**src/rtl/core_id_scoreboard_pkg.sv**
```systemverilog
`default_nettype none
// ============================================================================
// Module   : core_id_scoreboard_pkg
// Brief    : Shared widths and helpers for the decode-stage write scoreboard.
// Revision : 1.0
// ============================================================================
package core_id_scoreboard_pkg;

    localparam int CORE_RFIDX_WIDTH  = 5;
    localparam int CORE_SB_CNT_WIDTH = 2;

    // x0 is hardwired, so writes to it are never tracked.
    function automatic logic idx_tracked(input logic [CORE_RFIDX_WIDTH-1:0] idx);
        return idx != '0;
    endfunction

endpackage
`default_nettype wire

```
**src/rtl/core_id_sb_entry.sv**
```systemverilog
`default_nettype none
// ============================================================================
// Module   : core_id_sb_entry
// Brief    : Outstanding-write counter and youngest-is-load flag for one register.
// Revision : 1.0
// ============================================================================
module core_id_sb_entry
    import core_id_scoreboard_pkg::*;
#(
    parameter int CNT_W = CORE_SB_CNT_WIDTH
) (
    input  logic clk,
    input  logic rst,
    input  logic i_inc,
    input  logic i_dec,
    input  logic i_clr,
    input  logic i_ld,
    output logic o_busy,
    output logic o_multi,
    output logic o_full,
    output logic o_ld,
    output logic o_underflow
);

    logic [CNT_W-1:0] r_cnt;
    logic             r_ld;

    always_ff @(posedge clk or posedge rst) begin
        if (rst) begin
            r_cnt <= '0;
            r_ld  <= 1'b0;
        end else if (i_clr) begin
            r_cnt <= '0;
            r_ld  <= 1'b0;
        end else if (i_inc && i_dec) begin
            r_ld <= i_ld;
        end else if (i_inc) begin
            r_cnt <= r_cnt + CNT_W'(1);
            r_ld  <= i_ld;
        end else if (i_dec && (r_cnt != '0)) begin
            r_cnt <= r_cnt - CNT_W'(1);
            if (r_cnt == CNT_W'(1)) begin
                r_ld <= 1'b0;
            end
        end
    end

    assign o_busy      = (r_cnt != '0);
    assign o_multi     = (r_cnt > CNT_W'(1));
    assign o_full      = (r_cnt == {CNT_W{1'b1}});
    assign o_ld        = r_ld;
    assign o_underflow = i_dec && (r_cnt == '0);

endmodule
`default_nettype wire

```
**src/rtl/core_id_scoreboard.sv**
```systemverilog
`default_nettype none
// ============================================================================
// Module   : core_id_scoreboard
// Brief    : Per-register outstanding-write scoreboard driving decode stall/empty.
// Revision : 1.0
// ============================================================================
module core_id_scoreboard
    import core_id_scoreboard_pkg::*;
#(
    parameter int NREG  = 32,
    parameter int CNT_W = CORE_SB_CNT_WIDTH
) (
    input  logic                        clk,
    input  logic                        rst,
    input  logic                        i_rs1_ren,
    input  logic                        i_rs2_ren,
    input  logic [CORE_RFIDX_WIDTH-1:0] i_rs1_idx,
    input  logic [CORE_RFIDX_WIDTH-1:0] i_rs2_idx,
    input  logic                        i_rd_wen,
    input  logic [CORE_RFIDX_WIDTH-1:0] i_rd_idx,
    input  logic                        i_is_load,
    input  logic                        i_issue,
    input  logic                        i_ret_valid,
    input  logic                        i_ret_rd_wen,
    input  logic [CORE_RFIDX_WIDTH-1:0] i_ret_rd_idx,
    input  logic                        i_flush_all,
    output logic                        o_rs1_busy,
    output logic                        o_rs2_busy,
    output logic                        o_stall,
    output logic                        o_empty,
    output logic                        o_err
);

    logic [NREG-1:0] w_nz;
    logic [NREG-1:0] w_multi;
    logic [NREG-1:0] w_full;
    logic [NREG-1:0] w_ld;
    logic [NREG-1:0] w_uf;

    logic w_rs1_busy;
    logic w_rs2_busy;
    logic w_stall;
    logic w_viol;
    logic w_iss_ev;
    logic w_ret_ev;
    logic r_err;

    assign w_nz[0]    = 1'b0;
    assign w_multi[0] = 1'b0;
    assign w_full[0]  = 1'b0;
    assign w_ld[0]    = 1'b0;
    assign w_uf[0]    = 1'b0;

    for (genvar r = 1; r < NREG; r++) begin : g_entry
        core_id_sb_entry #(
            .CNT_W (CNT_W)
        ) u_entry (
            .clk         (clk),
            .rst         (rst),
            .i_inc       (w_iss_ev && (i_rd_idx == CORE_RFIDX_WIDTH'(r))),
            .i_dec       (w_ret_ev && (i_ret_rd_idx == CORE_RFIDX_WIDTH'(r))),
            .i_clr       (i_flush_all),
            .i_ld        (i_is_load),
            .o_busy      (w_nz[r]),
            .o_multi     (w_multi[r]),
            .o_full      (w_full[r]),
            .o_ld        (w_ld[r]),
            .o_underflow (w_uf[r])
        );
    end

    assign w_rs1_busy = i_rs1_ren && idx_tracked(i_rs1_idx) && w_nz[i_rs1_idx];
    assign w_rs2_busy = i_rs2_ren && idx_tracked(i_rs2_idx) && w_nz[i_rs2_idx];

    // Loads cannot be forwarded from EX, and only the youngest write sits in
    // the single EX forward path, so either case must hold decode.
    assign w_stall = (w_rs1_busy && (w_ld[i_rs1_idx] || w_multi[i_rs1_idx]))
                  || (w_rs2_busy && (w_ld[i_rs2_idx] || w_multi[i_rs2_idx]))
                  || (i_rd_wen && idx_tracked(i_rd_idx) && w_full[i_rd_idx]);

    // An issue against a stall freezes every counter for that cycle.
    assign w_viol   = i_issue && w_stall;
    assign w_iss_ev = i_issue && !w_stall && i_rd_wen && idx_tracked(i_rd_idx);
    assign w_ret_ev = i_ret_valid && !w_viol && i_ret_rd_wen && idx_tracked(i_ret_rd_idx);

    always_ff @(posedge clk or posedge rst) begin
        if (rst) begin
            r_err <= 1'b0;
        end else if (w_viol || (|w_uf)) begin
            r_err <= 1'b1;
        end
    end

    assign o_rs1_busy = w_rs1_busy;
    assign o_rs2_busy = w_rs2_busy;
    assign o_stall    = w_stall;
    assign o_empty    = ~(|w_nz);
    assign o_err      = r_err;

endmodule
`default_nettype wire

```
**config.mk**
```make
export PLATFORM = asap7
export DESIGN_NAME = core_id_scoreboard
export DESIGN_NICKNAME = d
export VERILOG_FILES = /design/src/rtl/core_id_scoreboard_pkg.sv /design/src/rtl/core_id_sb_entry.sv /design/src/rtl/core_id_scoreboard.sv
export SDC_FILE = /design/constraint.sdc
export NUM_CORES = 1
export LEC_CHECK = 0
export BUFFER_PORTS_ARGS = -buffer_cell BUFx2_ASAP7_75t_R
export CAP_MARGIN = 20
export CORE_UTILIZATION = 50
export CORNER = WC
export CTS_BUF_LIST = BUFx4_ASAP7_75t_R
export CTS_CLUSTER_DIAMETER = 30
export DETAILED_ROUTE_END_ITERATION = 12
export GPL_ROUTABILITY_DRIVEN = 0
export PLACE_DENSITY = 0.7
export SETUP_SLACK_MARGIN = 20.0
export SYNTH_ARGS = -nofsm -noshare
export SYNTH_HDL_FRONTEND = slang
export SYNTH_SLANG_ARGS = --single-unit
```
**constraint.sdc**
```tcl
# times in ps, capacitances in fF
create_clock -name clk -period 1190 [get_ports clk]
set_clock_uncertainty 10 [all_clocks]
set_input_delay 238 -clock clk [delete_from_list [all_inputs] [get_ports clk]]
set_output_delay 238 -clock clk [all_outputs]
set_load 5 [all_outputs]
```
# Word-level counts from Yosys, hierarchy flattened
# Cells that the tools add are included.
dict set report totals {
  register_bits 94
  latchBits 0
  ramBits 0
  rom_bits 0
  input_bits 30
  out_inout_bits 5
  word_cells 1008
  n_memories 0
}
dict set report classes {
  addsub 62
  n_mul 0
  div 0
  magnitude_cmp 34
  eq_ne 155
  n_shift 0
  n_mux 293
  bitwise_logic 1
  reduce_logical 400
}
# op count
set op_table {}
lappend op_table {{$mux W2} 124}
lappend op_table {{$reduce_bool A4 Y1} 62}
lappend op_table {{$logic_and A1 B1 Y1} 170}
lappend op_table {{$mux W1} 162}
lappend op_table {{$eq A5 B5 Y1 const B} 32}
lappend op_table {{$reduce_and A2 Y1} 62}
lappend op_table {{$reduce_bool A3 Y1} 31}
lappend op_table {{$eq A5 B4 Y1 const B} 16}
lappend op_table {{$add A2 B1 Y2 const B} 31}
lappend op_table {{$eq A2 B1 Y1 const B} 31}
lappend op_table {{$eq A2 B2 Y1 const B} 31}
lappend op_table {{$gt A2 B1 Y1 const B} 31}
lappend op_table {{$logic_not A2 Y1} 31}
lappend op_table {{$ne A2 B2 Y1 const B} 31}
lappend op_table {{$reduce_bool A2 Y1} 31}
lappend op_table {{$reduce_or A31 Y1} 2}
lappend op_table {{$sub A2 B1 Y2 const B} 31}
lappend op_table {{$eq A5 B3 Y1 const B} 8}
lappend op_table {{$bmux W1 S5} 7}
lappend op_table {{$eq A5 B2 Y1 const B} 4}
lappend op_table {{$reduce_bool A5 Y1} 4}
lappend op_table {{$lt A5 B6 Y1 const B} 3}
lappend op_table {{$eq A5 B1 Y1 const B} 2}
lappend op_table {{$logic_or A1 B1 Y1} 5}
lappend op_table {{other kinds (2)} 3}

# Logic depth before layout (Yosys ltp)
# Gate-level depths: netlist of run 1.
dict set report depth {
  depth_word 18
  mapped_depth 16
}

# Modules after synthesis
# From an unflattened synthesis of run 1, not the netlist that was laid out.
dict set report unflattened {
  cells_unflattened 1373
  hier_area_um2 155.496
}
# module instances cells_per_inst area_each_um2 seq_area_each_um2
set modules_own_cells {}
lappend modules_own_cells {core_id_sb_entry 31 29 3.485 1.137}
lappend modules_own_cells {core_id_scoreboard 1 474 47.472 0.379}

# Worst setup path after synthesis of run 1
# No wires, ideal clock.
dict set report synth_timing {
  kind {input -> output}
  startpoint {in i_rd_idx[0]}
  endpoint {out o_stall}
  arrival_ps 622.6
  setup_slack_ps 319.4
  stages 8
  n_path_buf 2
  path_cell_list {BUFx3 -> BUFx2 -> AND5x1 -> OR4x1 -> OR4x1 -> OA211x2 -> AOI21x1 -> NAND2x1}
}
dict set report synth_via {
  elab_chain_cells 4
}
# element line_no
set synth_rtl {}
lappend synth_rtl {{from (decl)} core_id_scoreboard.sv:20} ;# input logic [CORE_RFIDX_WIDTH-1:0] i_rd_idx,
lappend synth_rtl {{$bmux W1 S5 / $reduce_bool A5 Y1 (equally long branches)} {core_id_scoreboard.sv:79, core_id_scoreboard_pkg.sv:14}}
lappend synth_rtl {{$mux W1 (implied by the code) / $logic_and A1 B1 Y1 (equally long branches)} core_id_scoreboard.sv:79} ;# || (i_rd_wen && idx_tracked(i_rd_idx) && w_full[i_rd_idx]);
lappend synth_rtl {{$logic_and A1 B1 Y1 *} core_id_scoreboard.sv:79}
lappend synth_rtl {{$logic_or A1 B1 Y1 *} core_id_scoreboard.sv:79}
lappend synth_rtl {{to (decl)} core_id_scoreboard.sv:29} ;# output logic o_stall,
# Mark *: on every way between the ends. The rest lies on a longest branch, timed or not. The select of a mux whose other input is x is not followed.

# Worst setup path after layout of run 1
dict set report layout_timing {
  startpoint {in i_rd_idx[1]}
  endpoint {out o_stall}
}
# The elaborated chain is that of the path after synthesis.

==> reports/results.ini, run 1 <==
[run_status]
status=finished, final reports clean

[routing]
drtPass1Iterations=6
ant_nets=0
wire_per_inst_um=3.24
drc=0
vias=12800
drtIter0Drc=461
viasPerCell=9.44
finalWirelength_um=4400

[clocking]
cts_max_level=3
cts_made_buffers=9
cts_resized=0
cts_root_buf=BUFx4
cts_tree=built
clk_latency_ps=104
clock_path_buffers=2
clkSinkCount=94
postCtsHoldBufs=0
cts_setup_buffers=0
clkTransAtPathRegs_ps=46

[synth]
yosysTopAreaCell=DFFASRHQNx1
ys.warnings.count=1
synth_cells=1212
synthFlopType=DFFASRHQNx1
yosysSeqAreaShare_pct=24.0
netlist.area_leader.share_pct=24.0
synth.area.top_cells=DFFASRHQNx1 (24%), AND2x2 (5.5%), OA211x2 (5.4%)
syn_area_um2=149
synthMostInstantiatedCell=BUFx2
syn_avg_cell_area_um2=0.123
synth-seq-cells=94
synthTopCellsByCount=BUFx2 (99), INVx1 (96), DFFASRHQNx1 (94)
synth_async_sr_flop_share_pct=100
synthDistinctLibCells=53

[placement]
dp_slack_ps=99.9
port_buffers=34
hpwl_um=3300

[power]
p_leak_nw=1710
p_per_area_mw_per_mm2=804
ir_worst_vdd_uv=371

[timing]
rsz0062_at_grt=no
tightest_slew_ps=258
fmax_mhz=965
relSlewSlack_pct=19.5
period_needed_ps=1036
finalSetupTns_ps=0
slew_violations=0
setup_viol=0
hold_violations=0
finalCritPeriodShare_pct=87.0
fin_ws_ps=154

[cells_and_area]
multi_input_comb_area_um2=97.0
syn_to_final_growth_pct=0.941
fillers=1629
layout-drive-gt1-share_pct=26.8
layout.nets=1258
seqCellArea_um2=35.6
diodes=0

[global_route]
first_global_vias=10600
grt_usage_pct=14.1
use_m4_pct=5.32
grt_pass1_wl_um=6350
busiest_layer=M2
grt_max_degree=60
grt_use_m3_pct=27.5
grt_overflow=0
grtUsagem2_pct=33.6

[setup_path]
cp_data_arrival_time_ps=788
r2r_slack_ps=278
criticalPathCategory=in -> out
startpoint_type=input port
r2r-start=g_entry[7].u_entry.r_cnt[1]$_DFFE_PP0P_
r2r-end=g_entry[8].u_entry.r_cnt[0]$_DFFE_PP0P_
r2r_cells=11
critPathMaxFanout=16
worstPathRequired_ps=942
end_kind=primary output

[floorplanning]
ioPinCount=35
die_h_um=19.2
core_um2=292
fp-row-count=63
die-area_um2=370
die_w_um=19.2
initial_core_util_pct=50.9

[min_path]
hold_path.class=reg -> reg
min_path_cells=2
hold_start=g_entry[20].u_entry.o_ld$_DFFE_PP0P_
hold-path-endpoint=g_entry[20].u_entry.o_ld$_DFFE_PP0P_

[job]
maxCapViolCount=0

[sequential cells by signal, summed over array words and instances (netlist names)]
name                   flops
g_entry.u_entry.r_cnt     62
o_err                      1
g_entry.u_entry.o_ld      31
[routing by layer]
metal,vias up,routed length [um]
M4,105,758
M3,1345,2060
M2,6997,1480
M6,0,1
M5,4,101
M7,-,0
M1,4379,-
[power breakdown]
part	internal, W	total [W]	switching (W)
clock network	0.0000137	0.0000407	0.0000270
logic	0.0000117	0.0000395	0.0000263
registers	0.0000397	0.0000404	0.000000512
[kinds of logic after synthesis]
kind of cell / count (synthesis) / share of synthesized area [%]
compound gates: 311 / 27.3
xor+xnor: 21 / 2.28
buf+inv: 234 / 10.8
flops: 94 / 24.0
other cells: 1 / 0.0294
simple gates: 551 / 35.6
[worst max-delay path, cell delays in order]
cell and delay (ps):
BUFx2 61, INVx2 68, AND4x1 70, AO33x2 83, OR5x1 72, OA211x2 65, AOI21x1 48, NAND2x1 28
BUFx2 48
[per-stage QoR]
step / power, W / utilization (%) / instance area (um2) / hold WS, ps / std cells
after floorplan: 0.0000758 / - / 153 / 83.9 / 1305
after global placement: 0.0000802 / 50.9 / 149 / 86.6 / 1343
after detailed placement: 0.0000803 / 50.9 / 149 / 91.3 / 1343
after CTS: 0.000120 / 51.4 / 150 / 90.8 / 1359
after global routing: 0.000124 / 51.4 / 150 / 91.5 / 1359
final: 0.000121 / 51.4 / 150 / 92.0 / 1359
[cell usage in the layout (no fill, tap or decap), drive strengths merged, types with 39 or more instances in the layout]
cell,n
AND4,58
AND2,94
INV,107
OR3,47
DFFASRHQN,94
NOR2,60
OA211,69
AND3,91
NAND2,81
OR4,39
BUF,55
TIEHI,94
[worst max path at each step]
stage	from	endpoint	slack [ps]	depth (start not counted)
2_1_floorplan	i_rd_idx[0]	o_stall	319	8
3_3_place_gp	i_rd_idx[1]	g_entry[22].u_entry.r_cnt[0]$_DFFE_PP0P_	105	12
3_5_place_dp	i_rd_idx[1]	g_entry[22].u_entry.r_cnt[0]$_DFFE_PP0P_	100	12
4_1_cts	i_rd_idx[1]	o_stall	172	9
5_1_grt	i_rd_idx[1]	o_stall	151	9
6_report	i_rd_idx[1]	o_stall	154	9
[area by class of cell]
type | instances | share of cell area [%]
tie cells | 94 | 2.74
well taps | 126 | 2.45
clock buffers | 10 | 0.680
flip-flops and latches | 94 | 23.7
inverters | 101 | 3.10
clock inverters | 6 | 0.320
multi-input cells | 883 | 64.6
repair buffers | 45 | 2.35
Power figures use the tool's default switching activity.
==> inputs of run 2 (changes only) <==
--- a/config.mk
+++ b/config.mk
@@ -5,15 +5,16 @@
 export SDC_FILE = /design/constraint.sdc
 export NUM_CORES = 1
 export LEC_CHECK = 0
-export BUFFER_PORTS_ARGS = -buffer_cell BUFx2_ASAP7_75t_R
 export CAP_MARGIN = 20
 export CORE_UTILIZATION = 50
 export CORNER = WC
 export CTS_BUF_LIST = BUFx4_ASAP7_75t_R
 export CTS_CLUSTER_DIAMETER = 30
 export DETAILED_ROUTE_END_ITERATION = 12
+export DONT_BUFFER_PORTS = 1
 export GPL_ROUTABILITY_DRIVEN = 0
-export PLACE_DENSITY = 0.7
+export PLACE_DENSITY = 0.69
+export RECOVER_POWER = 25
 export SETUP_SLACK_MARGIN = 20.0
 export SYNTH_ARGS = -nofsm -noshare
 export SYNTH_HDL_FRONTEND = slang
==> reports/results.ini, run 2 (synthesis results as in run 1) <==
[run_status]
status=complete, but fails checks
violations=max-capacitance violations, max-slew violations

[setup_path]
cp_data_arrival_time_ps=1009
worstPathRequired_ps=1257
end_kind=flip-flop
r2r_slack_ps=248
critPathMaxFanout=23
criticalPathCategory=reg -> reg
startpoint_type=flip-flop

[timing]
rsz0062_at_grt=no
setup_viol=0
finalCritPeriodShare_pct=79.1
hold_violations=0
period_needed_ps=942
fmax_mhz=1060
tightest_slew_ps=815
finalSetupTns_ps=0
slew_violations=57
relSlewSlack_pct=-155

[routing]
routed.top_layer=M7
drc=0
wl_m3_um=2090
wire_per_inst_um=3.42
drt-m2-wl_um=1470
finalWirelength_um=4510
vias=12700
wl_m4_um=807
ant_nets=0
viasPerCell=9.67
drtIter0Drc=464
drtPass1Iterations=5

[cells_and_area]
syn_to_final_growth_pct=-1.28
layout.nets=1218
final_common_cell=INVx1
seqCellArea_um2=35.6
layout-drive-gt1-share_pct=24.2
regMostFlops=g_entry.u_entry.r_cnt
diodes=0
fillers=1612
largest_register_ffs=62
final_cell_mix=INVx1 (95), DFFASRHQNx1 (94), TIEHIx1 (94), AND2x2 (93), AND3x1 (88)
multi_input_comb_area_um2=97.0

[placement]
hpwl_um=3340
port_buffers=0

[power]
ir_worst_vdd_uv=459
pwr-share-clk_pct=35.0
total_power_w=0.000112
seqPwrFrac_pct=36.2
switchingPower_w=0.0000470
p_leak_nw=1660
pwr-share-comb_pct=28.8
p_int_w=0.0000630
netSwitchingFraction_pct=42.1
p_per_area_mw_per_mm2=760

[clocking]
clock_path_buffers=2
cts_max_level=3
clkTransAtPathRegs_ps=46
cts_tree=built
cts_setup_buffers=0
cts_made_buffers=9
clkSinkCount=94
cts_resized=0
postCtsHoldBufs=0
cts_root_buf=BUFx4
clk_latency_ps=102

[global_route]
grt_overflow=0
grt_max_degree=73
first_global_vias=10500
grt_usage_pct=14.4
grt_pass1_wl_um=6460

[job]
maxCapViolCount=1

[floorplanning]
die_w_um=19.2
fp-row-count=63
ioPinCount=35
die-area_um2=370
die_h_um=19.2
initial_core_util_pct=50.9
core_um2=292

[min_path]
hold_path.class=reg -> reg

==> run 2: power groups by stage <==
stage / Combinational (W) / Sequential (W) / Clock, W
global route: 0.0000330 / 0.0000404 / 0.0000414
finish: 0.0000321 / 0.0000404 / 0.0000391
CTS: 0.0000313 / 0.0000404 / 0.0000393
detailed placement: 0.0000313 / 0.0000418 / 0
floorplan: 0.0000344 / 0.0000415 / 0
global placement: 0.0000313 / 0.0000418 / 0
==> run 2: path summary, 6_finish.rpt <==
check | startpoint | end | cells past startpoint
setup / recovery | g_entry[7].u_entry.r_cnt[1]$_DFFE_PP0P_ | g_entry[13].u_entry.r_cnt[0]$_DFFE_PP0P_ | 11
hold / removal | g_entry[30].u_entry.o_ld$_DFFE_PP0P_ | g_entry[30].u_entry.o_ld$_DFFE_PP0P_ | 2
min in group asynchronous | rst | g_entry[12].u_entry.r_cnt[0]$_DFFE_PP0P_ | 1
max in group asynchronous | rst | g_entry[1].u_entry.r_cnt[0]$_DFFE_PP0P_ | 2
hold reg to reg | g_entry[30].u_entry.o_ld$_DFFE_PP0P_ | g_entry[30].u_entry.o_ld$_DFFE_PP0P_ | 2
setup reg to reg | g_entry[7].u_entry.r_cnt[1]$_DFFE_PP0P_ | g_entry[13].u_entry.r_cnt[0]$_DFFE_PP0P_ | 11
==> run 2: through the flow <==
step	worst slack (ps)	util, %	cell area [um2]	cells	hold slack [ps]
3_5_place_dp	204	49.8	146	1303	89.9
4_1_cts	279	50.3	147	1318	89.5
5_1_grt	243	50.3	147	1318	94.0
2_1_floorplan	319	-	153	1305	83.9
3_3_place_gp	213	49.8	146	1303	87.2
6_report	248	50.3	147	1318	88.9
==> run 2: layer usage <==
layer / global-route usage (%) / vias to the layer above
M7: 0.184 / -
M6: 0.170 / 4
M5: 2.96 / 8
M4: 6.17 / 133
M3: 27.7 / 1379
M2: 33.6 / 6921
M1: - / 4297
==> run 2: worst max-delay path, stage by stage, from the launching register on <==
cell and delay, ps:
DFFASRHQNx1 158, INVx1 71, OR3x1 57, OA211x2 53, OA33x2 62, AOI211x1 53
OR4x2 62, AND3x1 114, BUFx3 95, AND3x1 74, AND5x1 67, AO221x1 31
==> run 2: final cells by class <==
cell class                 count  area share [%]
inverter                     101            3.13
multi-input combinational    883            66.1
tap                          126            2.50
timing repair buffer           5           0.278
tie                           94            2.80
clock buffer                  10           0.695
sequential                    94            24.3
clock inverter                 5           0.238
